File: config.mk
export PLATFORM = asap7
export DESIGN_NAME = aes_precomp_ctrl
export DESIGN_NICKNAME = d
export VERILOG_FILES = /design/src/rtl/aes_pkg.sv /design/src/rtl/aes_precomp_ctrl.sv
export SDC_FILE = /design/constraint.sdc
export NUM_CORES = 1
export LEC_CHECK = 0
export BUFFER_PORTS_ARGS = -buffer_cell BUFx2_ASAP7_75t_R
export CAP_MARGIN = 10
export CORE_MARGIN = 1.5
export CORE_UTILIZATION = 35
export CORNER = BC
export DETAILED_ROUTE_END_ITERATION = 10
export SLEW_MARGIN = 40
export SYNTH_ARGS = -nofsm -noshare
export SYNTH_HDL_FRONTEND = slang
export SYNTH_SLANG_ARGS = --single-unit
export TNS_END_PERCENT = 5
File: constraint.sdc
# times in ps, capacitances in fF
create_clock -name clk -period 440 [get_ports clk]
set_clock_uncertainty 20 [all_clocks]
set_input_delay 88 -clock clk [delete_from_list [all_inputs] [get_ports clk]]
set_output_delay 88 -clock clk [all_outputs]
set_load 3 [all_outputs]
File: src/rtl/aes_pkg.sv
// Shared constants and FSM state encoding for the AES
// masked-table precompute controller.
package aes_pkg;

    localparam int AES_NUM_ROUNDS_128 = 10;

    typedef enum logic [2:0] {
        ST_IDLE,
        ST_MASK,
        ST_PC_START,
        ST_PC_WAIT,
        ST_ROUNDS,
        ST_OUT
    } aes_state_e;

endpackage

File: src/rtl/aes_precomp_ctrl.sv
// Block sequencer: refreshes masks and precomputed tables when
// needed, then drives the round datapath and result handshake.
module aes_precomp_ctrl
    import aes_pkg::*;
#(
    parameter int NUM_ROUNDS     = AES_NUM_ROUNDS_128,
    parameter int REFRESH_BLOCKS = 1
) (
    input  logic       clk,
    input  logic       rst,
    input  logic       in_valid_i,
    output logic       in_ready_o,
    input  logic       enc_dec_i,
    input  logic       flush_i,
    output logic       mask_req_o,
    input  logic       mask_ack_i,
    output logic       mask_load_o,
    output logic       pc_start_o,
    output logic       pc_enc_dec_o,
    input  logic       pc_done_i,
    output logic       round_en_o,
    output logic [3:0] round_idx_o,
    output logic       last_round_o,
    output logic       out_valid_o,
    input  logic       out_ready_i,
    output logic       busy_o
);

    localparam int CW = $clog2(REFRESH_BLOCKS + 1);
    localparam logic [3:0] LAST = 4'(NUM_ROUNDS);
    localparam logic [CW-1:0] CTR_INIT = CW'(REFRESH_BLOCKS);

    aes_state_e    state;
    logic          blk_mode;
    logic          tbl_valid;
    logic          tbl_mode;
    logic [CW-1:0] blk_ctr;
    logic          flush_pend;
    logic [3:0]    rnd_ctr;
    logic          pc_armed;
    logic          need_refresh;

    // enc_dec_i is compared directly: it becomes blk_mode this cycle
    assign need_refresh = !tbl_valid || flush_i || flush_pend
                       || (enc_dec_i != tbl_mode)
                       || (blk_ctr == '0);

    always_ff @(posedge clk) begin
        if (rst) begin
            state      <= ST_IDLE;
            blk_mode   <= 1'b0;
            tbl_valid  <= 1'b0;
            tbl_mode   <= 1'b0;
            blk_ctr    <= '0;
            flush_pend <= 1'b0;
            rnd_ctr    <= 4'd0;
            pc_armed   <= 1'b0;
        end else begin
            if (flush_i) flush_pend <= 1'b1;
            unique case (state)
                ST_IDLE: begin
                    flush_pend <= 1'b0;
                    if (flush_i || flush_pend) tbl_valid <= 1'b0;
                    if (in_valid_i) begin
                        blk_mode <= enc_dec_i;
                        if (need_refresh) begin
                            state <= ST_MASK;
                        end else begin
                            state   <= ST_ROUNDS;
                            rnd_ctr <= 4'd1;
                        end
                    end
                end
                ST_MASK: begin
                    if (mask_ack_i) state <= ST_PC_START;
                end
                ST_PC_START: begin
                    state    <= ST_PC_WAIT;
                    pc_armed <= 1'b0;
                end
                ST_PC_WAIT: begin
                    // first wait cycle ignores a stale done
                    pc_armed <= 1'b1;
                    if (pc_armed && pc_done_i) begin
                        tbl_valid <= 1'b1;
                        tbl_mode  <= blk_mode;
                        blk_ctr   <= CTR_INIT;
                        state     <= ST_ROUNDS;
                        rnd_ctr   <= 4'd1;
                    end
                end
                ST_ROUNDS: begin
                    if (rnd_ctr == LAST) begin
                        state   <= ST_OUT;
                        rnd_ctr <= 4'd0;
                    end else begin
                        rnd_ctr <= rnd_ctr + 4'd1;
                    end
                end
                ST_OUT: begin
                    if (out_ready_i) begin
                        state      <= ST_IDLE;
                        flush_pend <= 1'b0;
                        if (flush_i || flush_pend) tbl_valid <= 1'b0;
                        if (blk_ctr != '0) blk_ctr <= blk_ctr - CW'(1);
                    end
                end
                default: state <= ST_IDLE;
            endcase
        end
    end

    assign in_ready_o   = (state == ST_IDLE);
    assign busy_o       = (state != ST_IDLE);
    assign mask_req_o   = (state == ST_MASK);
    assign mask_load_o  = mask_req_o && mask_ack_i;
    assign pc_start_o   = (state == ST_PC_START);
    assign pc_enc_dec_o = blk_mode
                       && ((state == ST_PC_START) || (state == ST_PC_WAIT));
    assign round_en_o   = (state == ST_ROUNDS);
    assign round_idx_o  = round_en_o ? rnd_ctr : 4'd0;
    assign last_round_o = round_en_o && (rnd_ctr == LAST);
    assign out_valid_o  = (state == ST_OUT);

endmodule
==> results of run 1 <==
[metal layers]
metal / routed length, um / part of all wire [%]
M5: 11 / 4.8
M2: 78 / 34
M7: 0 / 0
M4: 21 / 9.3
M6: 0 / 0
M3: 115 / 51
[through the flow]
stage	hold slack (ps)	utilization, %
global placement	21.55	42.50
detailed placement	20.75	42.50
CTS	21.27	43.39
finish	21.38	43.39
floorplan	18.11	-
global route	23.17	43.39
[sequential cells by signal, indices dropped and copies added, names as in the netlist]
name,flops
blk_ctr,1
pc_armed,1
blk_mode,1
tbl_valid,1
rnd_ctr,4
flush_pend,1
state,3
tbl_mode,1
[layout by cell type, fill, tap and decap left out, types with 4 or more instances in the layout]
cell	instances
BUFx2	24
INVx1	17
DFFHQNx1	13
AND3x1	7
NAND2x1	6
AND2x2	6
OA211x2	6
NOR2x1	5
OA21x2	5
AO21x1	4
[critical path, stage by stage (launching register included)]
cell and delay (ps):
DFFHQNx1 61, NAND2x1 27, OR2x2 24, INVx2 12, AND2x2 17, BUFx2 16
[power by group]
group	internal, mW	leakage (nW)	switching, mW
Clock	0.0121	0.174	0.0151
Sequential	0.0503	2.13	0.00549
Combinational	0.0189	6.05	0.0236
Total	0.0813	8.35	0.0441
[cell families (layout without fill, tap and decap cells)]
logic type | count (synthesis) | after routing
simple gates | 35 | 35
compound gates | 27 | 27
buf+inv | 23 | 42
flops | 13 | 13
xor+xnor | 1 | 1
[final cells by class]
cell class | count | area (um^2) | share of cell area, %
clock buffer | 4 | 0.2916 | 2.051
inverter | 18 | 0.8019 | 5.641
multi-input combinational | 63 | 6.648 | 46.77
sequential | 13 | 3.791 | 26.67
tap | 42 | 1.225 | 8.615
timing repair buffer | 20 | 1.458 | 10.26
[how the worst min path moves through the flow]
stage,startpoint,to,slack [ps],cells after the start
2_1_floorplan,blk_ctr$_SDFFE_PP0P_,blk_ctr$_SDFFE_PP0P_,18,1
3_3_place_gp,blk_ctr$_SDFFE_PP0P_,blk_ctr$_SDFFE_PP0P_,22,1
3_5_place_dp,blk_ctr$_SDFFE_PP0P_,blk_ctr$_SDFFE_PP0P_,21,1
4_1_cts,blk_ctr$_SDFFE_PP0P_,blk_ctr$_SDFFE_PP0P_,21,1
5_1_grt,blk_ctr$_SDFFE_PP0P_,blk_ctr$_SDFFE_PP0P_,23,1
6_report,blk_ctr$_SDFFE_PP0P_,blk_ctr$_SDFFE_PP0P_,21,1
[synthesized netlist by cell type]
cell and instances:
NAND2x1 6, BUFx6f 4, AND4x2 1, OR3x1 3, AOI211x1 2, OA21x2 5, OA22x2 2, OR2x2 1
XNOR2x2 1, AOI21x1 2, OR4x1 1, INVx2 1, BUFx2 1, OA211x2 6, OAI21x1 3, OR5x1 2
OR4x2 1, AND2x2 6, AO21x1 4, AO221x2 1, INVx1 17, OR5x2 1, AND3x1 7, AO32x1 2
NOR2x1 5, DFFHQNx1 13, NOR3x1 1
==> results.yml, run 1 <==
status:
  outcome: "completed"
detailed_routing:
  totalWireLength_um: 227
  antenna_left: 0
  num_vias: 921
  dr.pass1.iters: 2
  via_per_inst: 5.756
  wire_per_inst_um: 1.419
  drtIter0Drc: 18
  drc: 0
synth:
  synth_area_leaders: "DFFHQNx1 (32%), INVx1 (6.3%), OA211x2 (5.9%)"
  synth-xor-area-share_pct: 1.348
  synth_area_um2: 11.90
  synth.yosys.warnings: 1
  ys_seq_area_share_pct: 31.86
  synth_area_leader_cell: "DFFHQNx1"
  synth_comb_area_leader: "simple AND/OR/NAND/NOR gates"
  synth_cell_types: 27
  synth_fa_ha_area_share_pct: 0
  syn_nets: 107
  synth_area_per_cell_um2: 0.1202
  synthSimpleGateAreaFrac_pct: 27.82
  syn_inst: 99
  synth_top_cell_area_share_pct: 31.86
  synth-seq-cells: 13
  synth-compound-area-share_pct: 26.72
final_layout:
  area_growth_pct: 19.49
  drive_above_1_share_pct: 42.37
  stdcell_count: 160
  diodes: 0
  nets: 127
  final_area_um2: 14.22
  fill_cells: 180
sta:
  timing.final.ws_setup_ps: 141.3
  worst_pin_slew_ps: 66.88
  drv_slew: 0
  period_needed_ps: 298.7
  fin_crit_sh_pct: 67.88
  slew_headroom_pct: 79.10
  hold_violations: 0
  finalSetupTns_ps: 0
  fmax_ghz: 3.348
  setup_violations: 0
  rsz0062_at_grt: "no"
setup_path:
  r2r_start: "state[2]$_SDFFE_PP0P_"
  required_ps: 332
  critPathCapture: "round_idx_o[3]"
  cp-end-kind: "output port"
  r2r_cells: 5
  worstSetupStartpoint: "state[1]$_SDFFE_PP0P_"
  path_max_fanout: 11
  r2r_setup_slack_ps: 200
  crit_arrival_ps: 191
  worstReg2RegEnd: "rnd_ctr[1]$_SDFFE_PP0P_"
  crit_type: "flip-flop to output port"
  start_kind: "flip-flop"
pwr:
  p_total_uw: 125.4
  peakVddDrop_v: 0.002441
  leakage_nw: 8.354
  power_density_mw_per_mm2: 8823
place:
  numPortBuffers: 20
  placed_cell_area_um2: 13.92
  gp_congestion: 0.4747
  place_inst: 156
  post-place-ws_ps: 177.0
  dpl.hpwl_um: 184.2
clocking:
  postCtsSetupBuffers: 0
  clk_latency_ps: 31
  clockBufferDepth: 2
  clk_pin_slew_ps: 18
  numCtsBuffers: 3
  holdBufCountCts: 0
  clock-sinks: 13
  tritoncts: "built"
  ctsResizeCount: 0
  htree_levels: 1
  cts_root_buf: "BUFx2"
global_routing:
  grt_max_degree: 12
  grt_pass1_wl_um: 378
  track_usage_pct: 3.767
  use_m4_pct: 1.795
  grt_pass1_vias: 946
  grtUsagem3_pct: 7.723
  overflow: 0
  grtUsagem2_pct: 6.890
  busiest_layer: "M3"
floorplanning:
  num_rows: 21
  die_width_um: 8.830
  dieArea_um2: 77.97
  pin_count: 21
  core_um2: 32.76
  die_h_um: 8.830
  initial_core_util_pct: 36.31
flow_run:
  max_cap_viol_count: 0
min_path:
  hold_path.class: "flip-flop to flip-flop"
Note: power is estimated with default switching activity, not from simulation.
==> run 2, diff against run 1 <==
--- a/config.mk
+++ b/config.mk
@@ -5,6 +5,7 @@
 export SDC_FILE = /design/constraint.sdc
 export NUM_CORES = 1
 export LEC_CHECK = 0
+export ABC_AREA = 1
 export BUFFER_PORTS_ARGS = -buffer_cell BUFx2_ASAP7_75t_R
 export CAP_MARGIN = 10
 export CORE_MARGIN = 1.5
==> constraint.sdc (replaced) <==
# times in ps, capacitances in fF
create_clock -name clk -period 285 [get_ports clk]
set_clock_uncertainty 20 [all_clocks]
set_input_delay 57 -clock clk [delete_from_list [all_inputs] [get_ports clk]]
set_output_delay 57 -clock clk [all_outputs]
set_load 3 [all_outputs]
==> run 2 against run 1 <==
Effect of this change:
- total power increased to 3.0 times the previous value
- synthesized cell count increased by 26%
- design area increased by 21%
- clock power increased by 57%
- register-to-register slack got worse by 120 ps
- critical endpoint is now round_idx_o[0]
- highest routed layer unchanged
==> results.yml, run 2 <==
status:
  outcome: "completed"
sta:
  finalSetupTns_ps: 0
  setup_violations: 0
  drv_slew: 0
  whs_ps: 18.32
  worst_pin_slew_ps: 74.66
  hold_violations: 0
  period_needed_ps: 257.8
  slew_headroom_pct: 76.67
  fin_crit_sh_pct: 90.47
  rsz0062_at_grt: "no"
  fmax_ghz: 3.879
clocking:
  clk_pin_slew_ps: 18
  htree_levels: 1
  holdBufCountCts: 0
  numCtsBuffers: 3
  postCtsSetupBuffers: 0
  clk_latency_ps: 31
  tritoncts: "built"
  clock-sinks: 13
  clockBufferDepth: 2
  cts_root_buf: "BUFx2"
  ctsResizeCount: 0
synth:
  synth.yosys.warnings: 1
  synthTopCellsByCount: "INVx1 (21), NAND2x1 (17), NOR2x1 (14)"
  synth-async-reset-ratio_pct: 0
  synth-seq-cells: 13
  synth_area_per_cell_um2: 0.1149
  syn_nets: 133
  synth_cell_types: 24
  synth_area_leaders: "DFFHQNx1 (26%), NAND2x1 (10%), NOR2x1 (8.5%)"
  synth_top_flop_cell: "DFFHQNx1"
  synth_top_cell_area_share_pct: 26.40
  synth_area_leader_cell: "DFFHQNx1"
  synth_area_um2: 14.36
  ys_seq_area_share_pct: 26.40
  synth.most_common_cell: "INVx1"
  syn_inst: 125
setup_path:
  worstSetupStartpoint: "state[1]$_SDFFE_PP0P_"
  r2r_start: "state[2]$_SDFFE_PP0P_"
  path_max_fanout: 9
  crit_type: "flip-flop to output port"
  start_kind: "flip-flop"
  cp-end-kind: "output port"
  crit_arrival_ps: 181
  required_ps: 208
detailed_routing:
  wire_per_inst_um: 1.456
  dr.pass1.iters: 2
  drc: 0
  drtIter0Drc: 6
  via_per_inst: 5.301
  antenna_left: 0
  totalWireLength_um: 281
  num_vias: 1023
final_layout:
  top_register: "rnd_ctr"
  drive_above_1_share_pct: 30.61
  diodes: 0
  stdcell_count: 193
  regArea_um2: 3.791
  final_cell_mix: "BUFx2 (24), INVx1 (21), NAND2x1 (17), NOR2x1 (14), DFFHQNx1 (13)"
  reg_top3: "rnd_ctr (4), state (3)"
  multiInputGateArea_um2: 9.069
  area_growth_pct: 19.60
  fill_cells: 219
  nets: 156
  layout_commonest_cell: "BUFx2"
  final_util_pct: 43.40
  largest_reg_flops: 4
global_routing:
  grt_pass1_vias: 1003
  grt_max_degree: 10
  grt_pass1_wl_um: 459
  overflow: 0
  track_usage_pct: 4.101
floorplanning:
  core_um2: 39.57
  die_width_um: 9.405
  dieArea_um2: 88.45
  num_rows: 23
  initial_core_util_pct: 36.29
  die_h_um: 9.405
  pin_count: 21
pwr:
  leakage_nw: 10.25
  power_density_mw_per_mm2: 22190
  p_total_uw: 381.1
  peakVddDrop_v: 0.004885
flow_run:
  max_cap_viol_count: 0
place:
  gp_congestion: 0.5131
  place_inst: 189
  numPortBuffers: 20
  dpl.hpwl_um: 233.3
min_path:
  hold_path.class: "flip-flop to flip-flop"
  hp-start: "tbl_mode$_SDFFE_PP0P_"
[run 2: path summary, 6_finish.rpt]
| check | endpoint | slack, ps | cells after the start |
|---|---|---|---|
| setup reg to reg | rnd_ctr[0]$_SDFFE_PP0P_ | 79 | 6 |
| hold / removal | tbl_mode$_SDFFE_PP0P_ | 18 | 1 |
| setup / recovery | round_idx_o[0] | 27 | 4 |
| hold reg to reg | tbl_mode$_SDFFE_PP0P_ | 18 | 1 |
[run 2: area by class of cell]
class / count / share of cell area, %
repair buffers: 21 / 8.998
inverters: 24 / 6.621
flip-flops and latches: 13 / 22.07
well taps: 46 / 7.810
multi-input cells: 85 / 52.80
clock buffers: 4 / 1.698
[run 2: layer usage]
| layer | wire length, um | vias up | global-route usage [%] |
|---|---|---|---|
| M1 | - | 435 | - |
| M2 | 121 | 544 | 8.902 |
| M3 | 126 | 36 | 7.730 |
| M4 | 26 | 8 | 2.313 |
| M5 | 6 | 0 | 1.055 |
| M6 | 0 | 0 | 0 |
| M7 | 0 | - | 0 |
[run 2: kinds of logic after synthesis]
kind of cell           count (synthesis)  synth area share, %
buffers and inverters                 27                10.46
AO/OA/AOI/OAI                         25                19.29
flip-flops                            13                26.40
XOR/XNOR                               2                2.234
AND/OR/NAND/NOR                       58                41.62
[run 2: worst max-delay path, cell delays in order (launching register included)]
cell	delay [ps]
DFFHQNx1	57
NAND2x2	27
NOR2x2	21
AND2x2	25
BUFx2	17
[run 2: power by group]
part	internal, mW	leakage [nW]	switching [mW]
Combinational	0.0768	7.95	0.147
Clock	0.0187	0.174	0.0239
Sequential	0.0925	2.13	0.0225
[run 2: per-stage QoR]
step	instance area [um^2]	setup slack, ps
5_1_grt	17.18	21.80
6_report	17.18	27.17
4_1_cts	17.18	27.33
3_3_place_gp	16.88	65.67
2_1_floorplan	14.36	85.89
3_5_place_dp	16.88	64.47
==> run 3, diff against run 2 <==
--- a/config.mk
+++ b/config.mk
@@ -12,6 +12,7 @@
 export CORE_UTILIZATION = 35
 export CORNER = BC
 export DETAILED_ROUTE_END_ITERATION = 10
+export PLACE_DENSITY = 0.56
 export SLEW_MARGIN = 40
 export SYNTH_ARGS = -nofsm -noshare
 export SYNTH_HDL_FRONTEND = slang
==> run 3 against run 2 <==
Effect of this change:
- global-route usage decreased by 0.14 points
- sequential share of layout area did not move
- via count shrank 3.4%
- largest cell class unchanged
- utilization unchanged
- sequential power about the same
- fmax grew 0.24%
- critical path depth did not move
- combinational power barely moved
- non-clock buffer count did not move
- first-iteration DRC count up 50%
==> results.yml, run 3 (synthesis gave the netlist of run 2 again) <==
min_path:
  hold_path.class: "flip-flop to flip-flop"
sta:
  setup_violations: 0
  rsz0062_at_grt: "no"
  slew_headroom_pct: 77.71
  fmax_ghz: 3.888
  finalSetupTns_ps: 0
  period_needed_ps: 257.2
  fin_crit_sh_pct: 90.25
  hold_violations: 0
  worst_pin_slew_ps: 71.34
  drv_slew: 0
place:
  dpl.hpwl_um: 229.4
  numPortBuffers: 20
  place_inst: 189
  gp_congestion: 0.4633
final_layout:
  regArea_um2: 3.791
  nets: 156
  reg_top3: "rnd_ctr (4), state (3)"
  diodes: 0
  stdcell_count: 193
  area_growth_pct: 19.60
  drive_above_1_share_pct: 30.61
  final_cell_mix: "BUFx2 (24), INVx1 (21), NAND2x1 (17), NOR2x1 (14), DFFHQNx1 (13)"
  fill_cells: 222
  top_register: "rnd_ctr"
  multiInputGateArea_um2: 9.069
  largest_reg_flops: 4
  layout_commonest_cell: "BUFx2"
setup_path:
  crit_type: "flip-flop to output port"
  required_ps: 208
  crit_arrival_ps: 180
  cp-end-kind: "output port"
  path_max_fanout: 9
  start_kind: "flip-flop"
clocking:
  clockBufferDepth: 2
  holdBufCountCts: 0
  postCtsSetupBuffers: 0
  clock-sinks: 13
  cts_root_buf: "BUFx2"
  htree_levels: 1
  numCtsBuffers: 3
  clk_pin_slew_ps: 19
  ctsResizeCount: 0
  clk_latency_ps: 31
  tritoncts: "built"
detailed_routing:
  wire_per_inst_um: 1.415
  wl_m3_um: 128
  num_vias: 988
  antenna_left: 0
  drtIter0Drc: 9
  wl_m4_um: 15
  drc: 0
  via_per_inst: 5.119
  dr.pass1.iters: 2
  m2Wirelength_um: 117
  totalWireLength_um: 273
floorplanning:
  pin_count: 21
  die_h_um: 9.405
  core_um2: 39.57
  die_width_um: 9.405
  num_rows: 23
  initial_core_util_pct: 36.29
  dieArea_um2: 88.45
pwr:
  leakage_nw: 10.25
  power_density_mw_per_mm2: 22220
  peakVddDrop_v: 0.004190
status:
  outcome: "completed"
global_routing:
  track_usage_pct: 3.964
  overflow: 0
  grt_pass1_wl_um: 441
  grt_pass1_vias: 998
  grt_max_degree: 10
flow_run:
  max_cap_viol_count: 0
## run 3: cell counts in the layout (fill, tap and decap cells not counted)
No cell type changed its count.
## run 3: layout make-up
class	instances	area share (%)
inverters	24	6.621
repair buffers	21	8.998
clock buffers	4	1.698
well taps	46	7.810
multi-input cells	85	52.80
flip-flops and latches	13	22.07
## run 3: final timing paths
check                        start                       to  slack (ps)  cells after the start
min reg2reg  tbl_mode$_SDFFE_PP0P_    tbl_mode$_SDFFE_PP0P_          19                      1
min          tbl_mode$_SDFFE_PP0P_    tbl_mode$_SDFFE_PP0P_          19                      1
max          state[1]$_SDFFE_PP0P_           round_idx_o[0]          28                      4
max reg2reg  state[1]$_SDFFE_PP0P_  rnd_ctr[0]$_SDFFE_PP0P_          81                      6
## run 3: critical path: stages, from the launching register on
cell and delay, ps:
DFFHQNx1 57, NAND2x2 28, NOR2x2 21, AND2x2 25
BUFx2 17
## run 3: report_power, final
group / switching [mW] / internal, mW / total [mW]
Sequential: 0.0223 / 0.0925 / 0.115
Clock: 0.0241 / 0.0187 / 0.0428
Combinational: 0.147 / 0.0768 / 0.224
Total: 0.194 / 0.188 / 0.382
## run 3: stage by stage
stage	setup WS (ps)	utilization (%)	total power, mW	hold slack, ps	instance area (um^2)
3_3_place_gp	66.11	42.67	0.3427	18.60	16.88
5_1_grt	20.52	43.40	0.3957	19.86	17.18
2_1_floorplan	85.89	-	0.3109	17.40	14.36
3_5_place_dp	63.79	42.67	0.3432	18.62	16.88
4_1_cts	26.68	43.40	0.3849	18.79	17.18
6_report	27.78	43.40	0.3817	18.50	17.18
## run 3: layer usage
metal  up-vias  global-route usage, %  part of all wire, %
M1         435                      -                    -
M2         502                  8.705                   43
M3          34                  7.766                   47
M4          17                  1.341                  5.5
M5           0                  1.439                  4.4
M6           0                      0                    0
M7           -                      0                    0
